--- src/rtl/riscv32i_pkg.sv ---
// Shared run-controller types: run state encoding and the riscv-tests tohost encoding rules.
// Combinational helpers only; no state and no flow control.
package riscv32i_pkg;

  typedef enum logic [1:0] {
    ST_IDLE  = 2'd0,
    ST_RESET = 2'd1,
    ST_RUN   = 2'd2,
    ST_DONE  = 2'd3
  } run_state_e;

  // A tohost word with LSB set marks "test finished"; the value 1 means pass.
  localparam int TOHOST_PASS = 1;

  function automatic logic tohost_lsb_valid(input logic lsb);
    return lsb == 1'b1;
  endfunction

endpackage

--- src/rtl/riscv32i_tohost_mon.sv ---
// Per-core tohost snooper: latches the first finishing store and whether it reported failure.
// fin/fail/code registered (1 cycle); fin_nxt/fail_nxt give this cycle's view; never stalls the core.
module riscv32i_tohost_mon
  import riscv32i_pkg::*;
#(
  parameter int                DATA_W      = 32,
  parameter logic [DATA_W-1:0] TOHOST_ADDR = 'h1000
) (
  input  logic              clk_i,
  input  logic              rst_ni,
  input  logic              clr_i,
  input  logic              en_i,
  input  logic              st_valid_i,
  input  logic [DATA_W-1:0] st_addr_i,
  input  logic [DATA_W-1:0] st_data_i,
  output logic              fin_o,
  output logic              fail_o,
  output logic [DATA_W-1:0] code_o,
  output logic              fin_nxt_o,
  output logic              fail_nxt_o
);

  logic              fin_q, fin_d;
  logic              fail_q, fail_d;
  logic [DATA_W-1:0] code_q, code_d;
  logic              hit, bad;

  always_comb begin
    hit        = en_i & st_valid_i & (st_addr_i == TOHOST_ADDR) & tohost_lsb_valid(st_data_i[0]);
    // Only the first finishing store of a run counts; repeats are ignored.
    bad        = hit & ~fin_q & (st_data_i != DATA_W'(TOHOST_PASS));
    fin_nxt_o  = fin_q | hit;
    fail_nxt_o = fail_q | bad;
    fin_d      = fin_nxt_o;
    fail_d     = fail_nxt_o;
    code_d     = bad ? (st_data_i >> 1) : code_q;
    if (clr_i) begin
      fin_d  = 1'b0;
      fail_d = 1'b0;
      code_d = '0;
    end
  end

  always_ff @(posedge clk_i or negedge rst_ni) begin
    if (!rst_ni) begin
      fin_q  <= 1'b0;
      fail_q <= 1'b0;
      code_q <= '0;
    end else begin
      fin_q  <= fin_d;
      fail_q <= fail_d;
      code_q <= code_d;
    end
  end

  assign fin_o  = fin_q;
  assign fail_o = fail_q;
  assign code_o = code_q;

endmodule

--- src/rtl/riscv32i_run_ctrl.sv ---
// Run controller: sequences core resets, bounds the run by a cycle budget, reports tohost verdicts.
// Status updates one edge after the deciding cycle; start/abort are pulses, no backpressure.
module riscv32i_run_ctrl
  import riscv32i_pkg::*;
#(
  parameter int                N_CORES     = 1,
  parameter int                DATA_W      = 32,
  parameter int                RST_CYCLES  = 5,
  parameter int                MAX_CYCLES  = 50,
  parameter int                CNT_W       = 32,
  parameter logic [DATA_W-1:0] TOHOST_ADDR = 32'h0000_1000
) (
  input  logic                        clk,
  input  logic                        reset,
  input  logic                        start,
  input  logic                        abort,
  input  logic [N_CORES-1:0]          st_valid,
  input  logic [N_CORES*DATA_W-1:0]   st_addr,
  input  logic [N_CORES*DATA_W-1:0]   st_data,
  output logic [N_CORES-1:0]          core_rst_o,
  output logic                        busy,
  output logic                        done,
  output logic                        pass,
  output logic                        fail,
  output logic                        timeout,
  output logic                        aborted,
  output logic [N_CORES-1:0]          fin_mask,
  output logic [DATA_W-1:0]           fail_code,
  output logic [CNT_W-1:0]            cycle_count
);

  localparam int                RW       = (RST_CYCLES > 1) ? $clog2(RST_CYCLES) : 1;
  localparam logic [RW-1:0]     RST_LAST = RW'(RST_CYCLES - 1);
  localparam logic [CNT_W-1:0]  CNT_LAST = CNT_W'(MAX_CYCLES - 1);
  localparam logic [CNT_W-1:0]  CNT_SAT  = '1;

  run_state_e         state_q, state_d;
  logic [RW-1:0]      rst_cnt_q, rst_cnt_d;
  logic [CNT_W-1:0]   cnt_q, cnt_d;
  logic               done_q, done_d, pass_q, pass_d;
  logic               timeout_q, timeout_d, aborted_q, aborted_d;

  logic [N_CORES-1:0] mon_fin, mon_fail, mon_fin_nxt, mon_fail_nxt;
  logic [DATA_W-1:0]  mon_code [N_CORES];
  logic               start_acc, run_en, complete, expire;

  assign start_acc = start & ((state_q == ST_IDLE) | (state_q == ST_DONE));
  assign run_en    = (state_q == ST_RUN);

  for (genvar gi = 0; gi < N_CORES; gi++) begin : g_mon
    riscv32i_tohost_mon #(
      .DATA_W      (DATA_W),
      .TOHOST_ADDR (TOHOST_ADDR)
    ) u_mon (
      .clk_i      (clk),
      .rst_ni     (reset),
      .clr_i      (start_acc),
      .en_i       (run_en),
      .st_valid_i (st_valid[gi]),
      .st_addr_i  (st_addr[gi*DATA_W +: DATA_W]),
      .st_data_i  (st_data[gi*DATA_W +: DATA_W]),
      .fin_o      (mon_fin[gi]),
      .fail_o     (mon_fail[gi]),
      .code_o     (mon_code[gi]),
      .fin_nxt_o  (mon_fin_nxt[gi]),
      .fail_nxt_o (mon_fail_nxt[gi])
    );
  end

  // Completion counts this cycle's hits, and beats an expiring budget in the same cycle.
  assign complete = run_en & (&mon_fin_nxt);
  assign expire   = run_en & (MAX_CYCLES != 0) & (cnt_q == CNT_LAST) & ~(&mon_fin_nxt);

  always_comb begin
    state_d   = state_q;
    rst_cnt_d = rst_cnt_q;
    cnt_d     = cnt_q;
    done_d    = done_q;
    pass_d    = pass_q;
    timeout_d = timeout_q;
    aborted_d = aborted_q;
    case (state_q)
      ST_IDLE, ST_DONE: begin
        if (start) begin
          state_d   = ST_RESET;
          rst_cnt_d = '0;
          cnt_d     = '0;
          done_d    = 1'b0;
          pass_d    = 1'b0;
          timeout_d = 1'b0;
          aborted_d = 1'b0;
        end
      end
      ST_RESET: begin
        if (abort) begin
          state_d   = ST_DONE;
          done_d    = 1'b1;
          aborted_d = 1'b1;
        end else if (rst_cnt_q == RST_LAST) begin
          state_d = ST_RUN;
        end else begin
          rst_cnt_d = rst_cnt_q + RW'(1);
        end
      end
      ST_RUN: begin
        if (cnt_q != CNT_SAT) cnt_d = cnt_q + CNT_W'(1);
        if (abort) begin
          state_d   = ST_DONE;
          done_d    = 1'b1;
          aborted_d = 1'b1;
        end else if (complete) begin
          state_d = ST_DONE;
          done_d  = 1'b1;
          pass_d  = ~(|mon_fail_nxt);
        end else if (expire) begin
          state_d   = ST_DONE;
          done_d    = 1'b1;
          timeout_d = 1'b1;
        end
      end
      default: state_d = ST_IDLE;
    endcase
  end

  always_ff @(posedge clk or negedge reset) begin
    if (!reset) begin
      state_q   <= ST_IDLE;
      rst_cnt_q <= '0;
      cnt_q     <= '0;
      done_q    <= 1'b0;
      pass_q    <= 1'b0;
      timeout_q <= 1'b0;
      aborted_q <= 1'b0;
    end else begin
      state_q   <= state_d;
      rst_cnt_q <= rst_cnt_d;
      cnt_q     <= cnt_d;
      done_q    <= done_d;
      pass_q    <= pass_d;
      timeout_q <= timeout_d;
      aborted_q <= aborted_d;
    end
  end

  // Lowest-index failing core supplies the reported code.
  always_comb begin
    fail_code = '0;
    for (int i = N_CORES - 1; i >= 0; i--) begin
      if (mon_fail[i]) fail_code = mon_code[i];
    end
  end

  assign core_rst_o  = {N_CORES{state_q != ST_RUN}};
  assign busy        = (state_q == ST_RESET) | (state_q == ST_RUN);
  assign done        = done_q;
  assign pass        = pass_q;
  assign timeout     = timeout_q;
  assign aborted     = aborted_q;
  assign fin_mask    = mon_fin;
  assign fail        = |mon_fail;
  assign cycle_count = cnt_q;

endmodule

--- config.mk ---
export PLATFORM = asap7
export DESIGN_NAME = riscv32i_run_ctrl
export DESIGN_NICKNAME = d
export VERILOG_FILES = /design/src/rtl/riscv32i_pkg.sv /design/src/rtl/riscv32i_tohost_mon.sv /design/src/rtl/riscv32i_run_ctrl.sv
export SDC_FILE = /design/constraint.sdc
export NUM_CORES = 1
export LEC_CHECK = 0
export ABC_AREA = 1
export ABC_CLOCK_PERIOD_IN_PS = 470
export BUFFER_PORTS_ARGS = -buffer_cell BUFx4_ASAP7_75t_R
export CAP_MARGIN = 0
export CORE_AREA = 1 1 16 16.2
export CORNER = BC
export CTS_CLUSTER_DIAMETER = 15
export DETAILED_ROUTE_END_ITERATION = 7
export DIE_AREA = 0 0 17 17.2
export GPL_TIMING_DRIVEN = 0
export SYNTH_ARGS = -nofsm -noshare
export SYNTH_HDL_FRONTEND = slang
export SYNTH_SLANG_ARGS = --single-unit
--- constraint.sdc ---
# times in ps, capacitances in fF
create_clock -name clk -period 470 [get_ports clk]
set_clock_uncertainty 15 [all_clocks]
set_input_delay 23.5 -clock clk [delete_from_list [all_inputs] [get_ports clk]]
set_output_delay 23.5 -clock clk [all_outputs]
set_load 2 [all_outputs]
Yosys cells after proc, flatten, opt, wreduce, memory -nomap -nowiden
Cells that the tools add are included.
- input bits: 69
- register bits: 75
- output and inout bits: 72
- equal/unequal tests: 21
- bitwise logic cells: 16
- multiplexer cells: 32
- add/subtract/negate cells: 2
- reductions and logical operators: 13
- operators with widths (cell ; count):
    32-bit 2-to-1 mux ; 5
    32-bit one-hot mux with 2 select lines ; 1
    32-bit by 1-bit adder with 32-bit output (second input constant) ; 1
    32-bit by 13-bit equality test with 1-bit output (second input constant) ; 1
    32-bit by 6-bit equality test with 1-bit output (second input constant) ; 1
    32-bit by 1-bit != test with 1-bit output (second input constant) ; 1
    32-bit != test (second input constant) ; 1
    2-bit != test (second input constant) ; 10
    2-bit 2-to-1 mux ; 6
    1-bit 2-to-1 mux ; 11
    1-bit bitwise AND ; 9
    3-bit 2-to-1 mux ; 3
    3-bit AND reduction ; 3
    4-bit AND reduction ; 2
    1-bit one-hot mux with 2 select lines ; 3
    2-bit one-hot mux with 3 select lines ; 1
    3-bit one-hot mux with 2 select lines ; 1
    2-bit nonzero test ; 3
    5-bit AND reduction ; 1
    2-bit equality test (second input constant) ; 2
    4-bit != test (second input constant) ; 1
    1-bit OR ; 4
    2-bit OR reduction ; 2
    3-bit by 1-bit adder with 3-bit output (second input constant) ; 1
    other kinds (8) ; 10

Logic depth before layout (Yosys ltp)
Gate-level depths: netlist of the first run.
- word-level depth: 11
- gate-level depth with buffers: 11
- mapped depth without buffers: 10

By module
A second synthesis of the first run with hierarchy kept.
- cells, all modules: 772
- area, all modules: 94.260 um2
- modules (own cells, without submodules) (module ; instances ; area each (um2) ; cells an instance ; sequential area each (um2)):
    riscv32i_run_ctrl ; 1 ; 55.987 ; 466 ; 15.542
    riscv32i_tohost_mon ; 1 ; 38.272 ; 306 ; 12.510

Least setup slack after synthesis of the first run
OpenSTA, ideal clock, no wires.
- kind: register to register
- start: reg cnt_q[0], in the netlist cycle_count[0]
- end: reg cnt_q[14], in the netlist cycle_count[14]
- clock period less this slack: 251.4 ps
- required time: 448.6 ps
- path slack: 218.6 ps
- cell stages (with the launch flop): 11
- arrival: 230.0 ps
- path through: DFFASRHQNx1 -> NOR2x2 -> NAND2x2 -> NOR2x2 -> NAND2x2 -> NOR2x2 -> NAND3x2 -> OAI21x1 -> INVx6 -> BUFx12f -> OAI21x1
- cells in the longest elaborated chain, start to end: 3
- elaborated cells between the ends (all ways): 6
- classes of those cells: 1 x add/sub; 2 x eq/ne; 2 x mux; 1 x reduce/logical
- RTL lines (what ; line ; source):
    from (decl) ; riscv32i_run_ctrl.sv:39 ; logic [CNT_W-1:0] cnt_q, cnt_d;
    from (signal assigned) ; riscv32i_run_ctrl.sv:137 ; cnt_q <= cnt_d;
    32-bit by 1-bit adder with 32-bit output / 32-bit != test (equally long branches) ; riscv32i_run_ctrl.sv:106 ; if (cnt_q != CNT_SAT) cnt_d = cnt_q + CNT_W'(1);
    32-bit 2-to-1 mux / 2-bit != test (equally long branches) ; -- ;
    32-bit one-hot mux with 2 select lines / 3-bit AND reduction (equally long branches) ; -- ;
Parallel ways exist; a longest one is shown, timed or not. The select of a mux whose other input is x is not followed.
A chain may end at the register's enable or synchronous reset.

Final worst setup path of the first run
- start: reg cnt_q[0], in the netlist cycle_count[0]
- end: reg cnt_q[9], in the netlist cycle_count[9]
The elaborated chain is that of the path after synthesis.

==> impl_metrics.tcl, run 1 <==
set metrics [dict create \
    crit_end "cycle_count[9]$_DFFE_PN0P_" \
    max_stage_delay_ps 62 \
    pin_count 141 \
    timing.final.hold_violations 0 \
    grt_pass1_wl_um 2850 \
    cpMostUsedCell "NOR2x2" \
    drt-vias-per-instance 6.06 \
    initial_core_util_pct 34.3 \
    path_class "flip-flop to flip-flop" \
    drt-m2-wl_um 704 \
    wirelength_um 1770 \
    drc 0 \
    r2r_slack_ps 187 \
    num_rows 56 \
    die_h_um 17.2 \
    drive_above_1_share_pct 33.4 \
    layout_worst_path_cycle_share_pct 60.1 \
    grt_use_total_pct 7.50 \
    grt_max_degree 64 \
    worstMarginPinSlew_ps 142 \
    p_per_area_nw_per_um2 6340 \
    yosysWarnings 1 \
    crit_required_ps 498 \
    drtAntennaViolNets 0 \
    path_buf_inv 2 \
    end_kind "flip-flop" \
    place_ws_ps 196 \
    area_delta_synth_final_pct 35.6 \
    gp_congestion 0.560 \
    fin_nets 932 \
    wl_m4_um 157 \
    m3_length_um 848 \
    synth_seq_area_share_pct 36.2 \
    reg2reg_depth 10 \
    cts_tree "done" \
    cp_max_fo 10 \
    n_antenna_cell 0 \
    timing.rr.start "cycle_count[0]$_DFFE_PN0P_" \
    peakVddDrop_mv 2.96 \
    htree_num_levels 3 \
    layout.cells.non_filler 980 \
    critPathTopFamily "simple AND/OR/NAND/NOR gates" \
    cp.depth 10 \
    cts_buffer_depth 2 \
    slew_violations 0 \
    reg2reg_to "cycle_count[9]$_DFFE_PN0P_" \
    cts_root_buf "BUFx4" \
    ys_types 33 \
    synthCells 573 \
    slew_headroom_pct 55.7 \
    worstSkewPairLatency_ps 48 \
    slowest_stage "DFFASRHQNx1" \
    fp.dieW_um 17 \
    startpoint "cycle_count[0]$_DFFE_PN0P_" \
    fillerInstances 1216 \
    design_area_um2 105 \
    fin_util_pct 46.5 \
    startpoint_type "flip-flop" \
    crit_chain "NOR2x2, NAND2x2, NOR2x2, NAND2x2, NOR2x2, NAND3x2, OAI21x1, INVx6, BUFx12f, OAI21x1" \
    place_hpwl_um 1360 \
    rsz0062_at_grt "false" \
    synth_seq_cells 74 \
    grt_pass1_vias 5825 \
    layout_setup_ws_ps 187 \
    wl_per_cell_um 1.81 \
    tns_ps 0 \
    core_area_um2 226 \
    synth_flop_cell "DFFASRHQNx1" \
    drtIter0Drc 86 \
    setup_viol 0 \
    p_leak_nw 55.9 \
    placed_cells 897 \
    firstDrtPassIters 5 \
    worst_hold_path_type "input port to asynchronous set/reset pin" \
    drv_cap 0 \
    place_area_um2 98.1 \
    via_count 5936 \
    avgSynthCellArea_um2 0.135 \
    cts_sinks 74 \
    clock.fmax_ghz 3.54 \
    synth_area_um2 77.5 \
    async_flop_share_pct 100 \
    fin_crit_ps 283 \
    dieArea_um2 292 \
    clk_pin_slew_ps 19 \
    status "complete, no violations" \
    io_buffers 139 \
    gr-total-overflow 0 \
    numCtsBuffers 9 \
    critPathArrivalTime_ps 311 \
    routed.top_layer "M5" \
]
-- flip-flops by register name (all words and copies together), names as in the netlist, 2 cells and up --
signal	flops
g_mon.u_mon.code_o	31
cycle_count	32
rst_cnt_q	3
state_q	2
-- power breakdown --
part	internal, W	switching, W	total (W)
logic	0.000114	0.000180	0.000294
registers	0.000159	0.0000197	0.000179
clock network	0.000103	0.0000900	0.000193
-- worst min-delay path: stages --
cell	delay, ps
BUFx2	10
BUFx2	11
BUFx4	41
-- synth_stat cells, types with 2 or more instances --
library cell | number | area share [%]
BUFx12f | 2 | 0.68
NAND2x1 | 58 | 6.5
BUFx2 | 16 | 1.5
OAI21x1 | 82 | 12
NAND3x1 | 46 | 9.5
NOR3x1 | 9 | 1.9
AND4x1 | 9 | 1.2
AO21x1 | 9 | 1.0
NOR2x2 | 6 | 1.1
INVx1 | 79 | 4.5
AOI22x1 | 2 | 0.38
XOR2x2 | 10 | 2.1
AND2x2 | 11 | 1.2
DFFASRHQNx1 | 74 | 36
NAND2x2 | 4 | 0.75
AOI21x1 | 16 | 2.4
BUFx4f | 3 | 0.45
OR4x2 | 2 | 0.30
BUFx3 | 3 | 0.34
OR4x1 | 6 | 0.79
BUFx6f | 4 | 0.75
NOR2x1 | 97 | 11
AND3x1 | 15 | 1.7
-- per-layer routing --
layer / global-route usage (%) / vias to the layer above
M2: 17.5 / 3222
M1: - / 2332
M7: 0 / -
M5: 2.20 / 0
M4: 2.08 / 73
M6: 0 / 0
M3: 14.9 / 309
-- cell families (layout without fill, tap and decap cells) --
logic type                after synthesis  count (layout)  share of synthesized area [%]
xor gates and xnor gates               10              10                           2.07
and+or+nand+nor                       265             265                           36.5
other                                   2              75                          0.113
buffers and inverters                 112             334                           8.84
DFF                                    74              74                           36.2
AOI/OAI and AO/OA                     110             110                           16.3
-- cells in the final DEF, fill, tap and decap left out, types with 3 or more instances in the layout --
master	count
AND2x2	11
NOR2x2	6
BUFx2	84
AND4x1	9
INVx1	79
NOR3x1	9
OAI21x1	82
AO21x1	9
NOR2x1	97
BUFx3	3
TIEHIx1	74
BUFx12	3
NAND2x1	58
AOI21x1	16
NAND2x2	4
NAND3x1	46
INVx4	3
BUFx4f	3
DFFASRHQNx1	74
XOR2x2	10
OR4x1	6
AND3x1	15
BUFx6f	4
BUFx4	149
-- metrics by stage --
stage / total power (W) / hold slack [ps]
final: 0.000666 / 1.38
after floorplan: 0.000391 / -8.40
after CTS: 0.000672 / 4.64
after global placement: 0.000467 / 23.6
after detailed placement: 0.000467 / 24.1
after global routing: 0.000691 / 3.61
-- area by class of cell --
type                            instances  area, um2  area share (%)
Clock inverter                          2      0.175           0.167
Tie cell                               75       3.28            3.12
Buffer                                 29       2.99            2.84
Timing Repair Buffer                  206       19.1            18.2
Tap cell                              112       3.27            3.11
Multi-Input combinational cell        385       42.5            40.5
Inverter                               83       3.86            3.68
Clock buffer                           14       1.87            1.78
Sequential cell                        74       28.1            26.7
-- worst min path at each step --
stage	from	cells past startpoint	endpoint	slack [ps]
finish	reset	3	g_mon[0].u_mon.code_o[18]$_DFFE_PN0P_	1
global route	reset	3	g_mon[0].u_mon.code_o[18]$_DFFE_PN0P_	4
CTS	abort	4	aborted$_DFFE_PN0P_	5
detailed placement	g_mon[0].u_mon.code_o[2]$_DFFE_PN0P_	1	g_mon[0].u_mon.code_o[2]$_DFFE_PN0P_	24
global placement	g_mon[0].u_mon.code_o[2]$_DFFE_PN0P_	1	g_mon[0].u_mon.code_o[2]$_DFFE_PN0P_	24
floorplan	reset	0	aborted$_DFFE_PN0P_	-8
-- repair_timing --
action / CTS / global route
gates resized for setup: 0 / 0
setup buffers: 0 / 0
setup endpoints to repair: 0 / 0
hold endpoints to repair: 108 / 0
hold buffers: 67 / 0
Power figures use the tool's default switching activity.
==> run 2, diff against run 1 <==
--- a/config.mk
+++ b/config.mk
@@ -5,15 +5,15 @@
 export SDC_FILE = /design/constraint.sdc
 export NUM_CORES = 1
 export LEC_CHECK = 0
-export ABC_AREA = 1
-export ABC_CLOCK_PERIOD_IN_PS = 470
+export ABC_AREA = 0
+export ABC_CLOCK_PERIOD_IN_PS = 290
 export BUFFER_PORTS_ARGS = -buffer_cell BUFx4_ASAP7_75t_R
 export CAP_MARGIN = 0
-export CORE_AREA = 1 1 16 16.2
+export CORE_AREA = 1 1 14.5 14.7
 export CORNER = BC
 export CTS_CLUSTER_DIAMETER = 15
 export DETAILED_ROUTE_END_ITERATION = 7
-export DIE_AREA = 0 0 17 17.2
+export DIE_AREA = 0 0 15.5 15.7
 export GPL_TIMING_DRIVEN = 0
 export SYNTH_ARGS = -nofsm -noshare
 export SYNTH_HDL_FRONTEND = slang
==> constraint.sdc (replaced) <==
# times in ps, capacitances in fF
create_clock -name clk -period 290 [get_ports clk]
set_clock_uncertainty 15 [all_clocks]
set_input_delay 14.5 -clock clk [delete_from_list [all_inputs] [get_ports clk]]
set_output_delay 14.5 -clock clk [all_outputs]
set_load 2 [all_outputs]
==> run 2 against run 1 <==
Effect of this change:
- routed wire length shrank 4.1%
- sequential share of layout area grew 3.5 points
- worst setup slack lost 180 ps
- synthesized cell count shrank 22%
- fmax grew 1.1%
- area after synthesis shrank 19%
- global-route usage grew 1.1 points
- first-iteration DRC count grew 57%
- utilization grew 4.7 points
- sequential power grew 42%
- via count shrank 3.6%
- sequential cell count is the same
- largest power group unchanged
==> impl_metrics.tcl, run 2 <==
set metrics [dict create \
    gp_congestion 0.602 \
    drtIter0Drc 135 \
    initial_core_util_pct 34.5 \
    synth_compound_area_share_pct 22.9 \
    drtAntennaViolNets 0 \
    internal-power_w 0.000531 \
    seq_power_share_pct 29.7 \
    final_common_cell "BUFx4" \
    worst_hold_path_type "input port to flip-flop" \
    wl_per_cell_um 1.92 \
    cts_root_buf "BUFx4" \
    grt_use_total_pct 8.61 \
    status "complete, no violations" \
    timing.rr.start "cycle_count[1]$_DFFE_PN0P_" \
    die_h_um 15.7 \
    yosys.area_share.simple_pct 24.3 \
    fin_crit_ps 280 \
    synth_flop_cell "DFFASRHQNx1" \
    via_count 5724 \
    path_class "flip-flop to flip-flop" \
    timing.final.hold_violations 0 \
    wirelength_um 1700 \
    worstMarginPinSlew_ps 96.8 \
    ys_top_cells_by_area "DFFASRHQNx1 45%, OAI21x1 9.1%, NOR2x1 7.0%, OA21x2 6.5%, OR4x1 5.4%" \
    num_rows 50 \
    htree_num_levels 3 \
    placed_cells 760 \
    min_to "g_mon[0].u_mon.code_o[9]$_DFFE_PN0P_" \
    slowest_stage "DFFASRHQNx1" \
    max_stage_delay_ps 56 \
    fp.dieW_um 15.5 \
    firstDrtPassIters 3 \
    r2r_slack_ps 10 \
    synthTopCellsByCount "74 x DFFASRHQNx1, 50 x INVx1, 50 x NOR2x1, 49 x OAI21x1, 40 x OA21x2" \
    cpMostUsedCell "OR3x1" \
    synth_seq_area_share_pct 44.7 \
    peakVddDrop_mv 3.83 \
    startpoint "cycle_count[1]$_DFFE_PN0P_" \
    layout_worst_path_cycle_share_pct 96.4 \
    synth_largest_area_cell "DFFASRHQNx1" \
    grt_util_m2_pct 20.3 \
    synth_comb_area_leader "simple AND/OR/NAND/NOR gates" \
    regArea_um2 28.1 \
    clk_pin_slew_ps 19 \
    clkPwrFrac_pct 33.7 \
    drt-vias-per-instance 6.47 \
    numCtsBuffers 9 \
    crit_chain "OR4x2, OR3x1, BUFx2, OR4x1, OR2x2, OR3x1, OAI21x1" \
    dieArea_um2 243 \
    drive_above_1_share_pct 45.5 \
    slew_violations 0 \
    reg2reg_to "cycle_count[30]$_DFFE_PN0P_" \
    p_sw_w 0.000325 \
    n_antenna_cell 0 \
    rsz0062_at_grt "false" \
    area_delta_synth_final_pct 48.2 \
    critPathTopFamily "simple AND/OR/NAND/NOR gates" \
    pin_count 141 \
    hold_depth 5 \
    multi_input_area_um2 29.9 \
    p_per_area_nw_per_um2 9220 \
    cp_max_fo 10 \
    cts_buffer_depth 2 \
    largest_reg_flops 32 \
    grt_most_used_layer "M2" \
    critPathArrivalTime_ps 298 \
    yosysMostFrequentCell "DFFASRHQNx1" \
    synth_xor_area_share_pct 0.256 \
    synth_adder_area_share_pct 0.209 \
    ys_types 33 \
    io_buffers 138 \
    end_kind "flip-flop" \
    clock.fmax_ghz 3.58 \
    gr-total-overflow 0 \
    cts_sinks 74 \
    grt_pass1_vias 5514 \
    use_m4_pct 2.42 \
    m3_usage_pct 16.2 \
    grt_max_degree 75 \
    p_leak_nw 51.8 \
    tns_ps 0 \
    core_area_um2 182 \
    drv_cap 0 \
    fillerInstances 987 \
    setup_viol 0 \
    startpoint_type "flip-flop" \
    synthCells 449 \
    cp.depth 7 \
    grt_pass1_wl_um 2710 \
    p_comb_share_pct 36.6 \
    cts_tree "done" \
    reg2reg_depth 7 \
    worstSkewPairLatency_ps 48 \
    crit_required_ps 308 \
    synth_seq_cells 74 \
    synth_area_um2 62.7 \
    most-common-layout-cells "147 x BUFx4, 121 x BUFx2, 74 x DFFASRHQNx1, 74 x TIEHIx1, 50 x NOR2x1" \
    layout.cells.non_filler 885 \
    path_buf_inv 1 \
    place_hpwl_um 1240 \
    async_flop_share_pct 100 \
    slew_headroom_pct 69.8 \
    drc 0 \
    min_from "st_data[10]" \
    fin_nets 849 \
    yosysWarnings 1 \
    synth_top_area_share_pct 44.7 \
    avgSynthCellArea_um2 0.140 \
    netSwitchingFraction_pct 38.0 \
]
run 2: stage by stage:
| stage | setup slack (ps) | area (um2) | total power (W) | hold slack, ps | util, % |
|---|---|---|---|---|---|
| 2_1_floorplan | 26.5 | 65.9 | 0.000452 | -17.4 | - |
| 3_3_place_gp | 3.53 | 82.9 | 0.000537 | 21.9 | 45.7 |
| 6_report | 10.4 | 92.9 | 0.000857 | 5.17 | 51.2 |
| 5_1_grt | 2.63 | 92.9 | 0.000887 | 3.17 | 51.2 |
| 4_1_cts | 6.89 | 92.7 | 0.000855 | 4.17 | 51.1 |
| 3_5_place_dp | 2.72 | 82.9 | 0.000539 | 22.1 | 45.7 |
run 2: area by class of cell:
type | count | share of cell area [%]
multi-input combinational | 295 | 32.1
sequential | 74 | 30.2
timing repair buffer | 247 | 23.9
clock inverter | 3 | 0.251
inverter | 50 | 2.37
tap | 100 | 3.14
tie | 75 | 3.53
buffer | 28 | 2.78
clock buffer | 13 | 1.76
run 2: worst min-delay path: cells and delay by family:
family,cells,cell delay (ps)
compound gates,1,15
buf+inv,4,52
run 2: layer usage:
metal	up-vias	wire, um
M4	92	168
M2	3067	660
M1	2160	-
M3	405	777
M6	0	0
M7	-	0
M5	0	94
run 2: power groups by stage:
stage / combinational [W] / sequential, W / clock (W)
floorplan: 0.000189 / 0.000264 / 0
CTS: 0.000307 / 0.000256 / 0.000292
detailed placement: 0.000272 / 0.000267 / 0
global placement: 0.000270 / 0.000267 / 0
global route: 0.000329 / 0.000256 / 0.000303
finish: 0.000313 / 0.000255 / 0.000289
run 2: worst max-delay path by stage:
stage                                                  to  slack (ps)
floorplan                     cycle_count[30]$_DFFE_PN0P_          27
global placement    g_mon[0].u_mon.code_o[28]$_DFFE_PN0P_           4
detailed placement  g_mon[0].u_mon.code_o[27]$_DFFE_PN0P_           3
CTS                           cycle_count[30]$_DFFE_PN0P_           7
global route                  cycle_count[30]$_DFFE_PN0P_           3
finish                        cycle_count[30]$_DFFE_PN0P_          10
run 2: cell families (layout without fill, tap and decap cells):
| kind of cell | Yosys count | in the layout |
|---|---|---|
| compound gates | 131 | 131 |
| xor+xnor | 1 | 1 |
| fa+ha+maj | 1 | 1 |
| buf+inv | 78 | 341 |
| flops | 74 | 74 |
| other cells | 2 | 75 |
| simple gates | 162 | 162 |
run 2: repair_timing:
action | in CTS | in global routing
setup buffers | 1 | 2
setup endpoints to repair | 4 | 23
pin swaps | 0 | 0
hold buffers | 106 | 0
hold endpoints to repair | 115 | 0
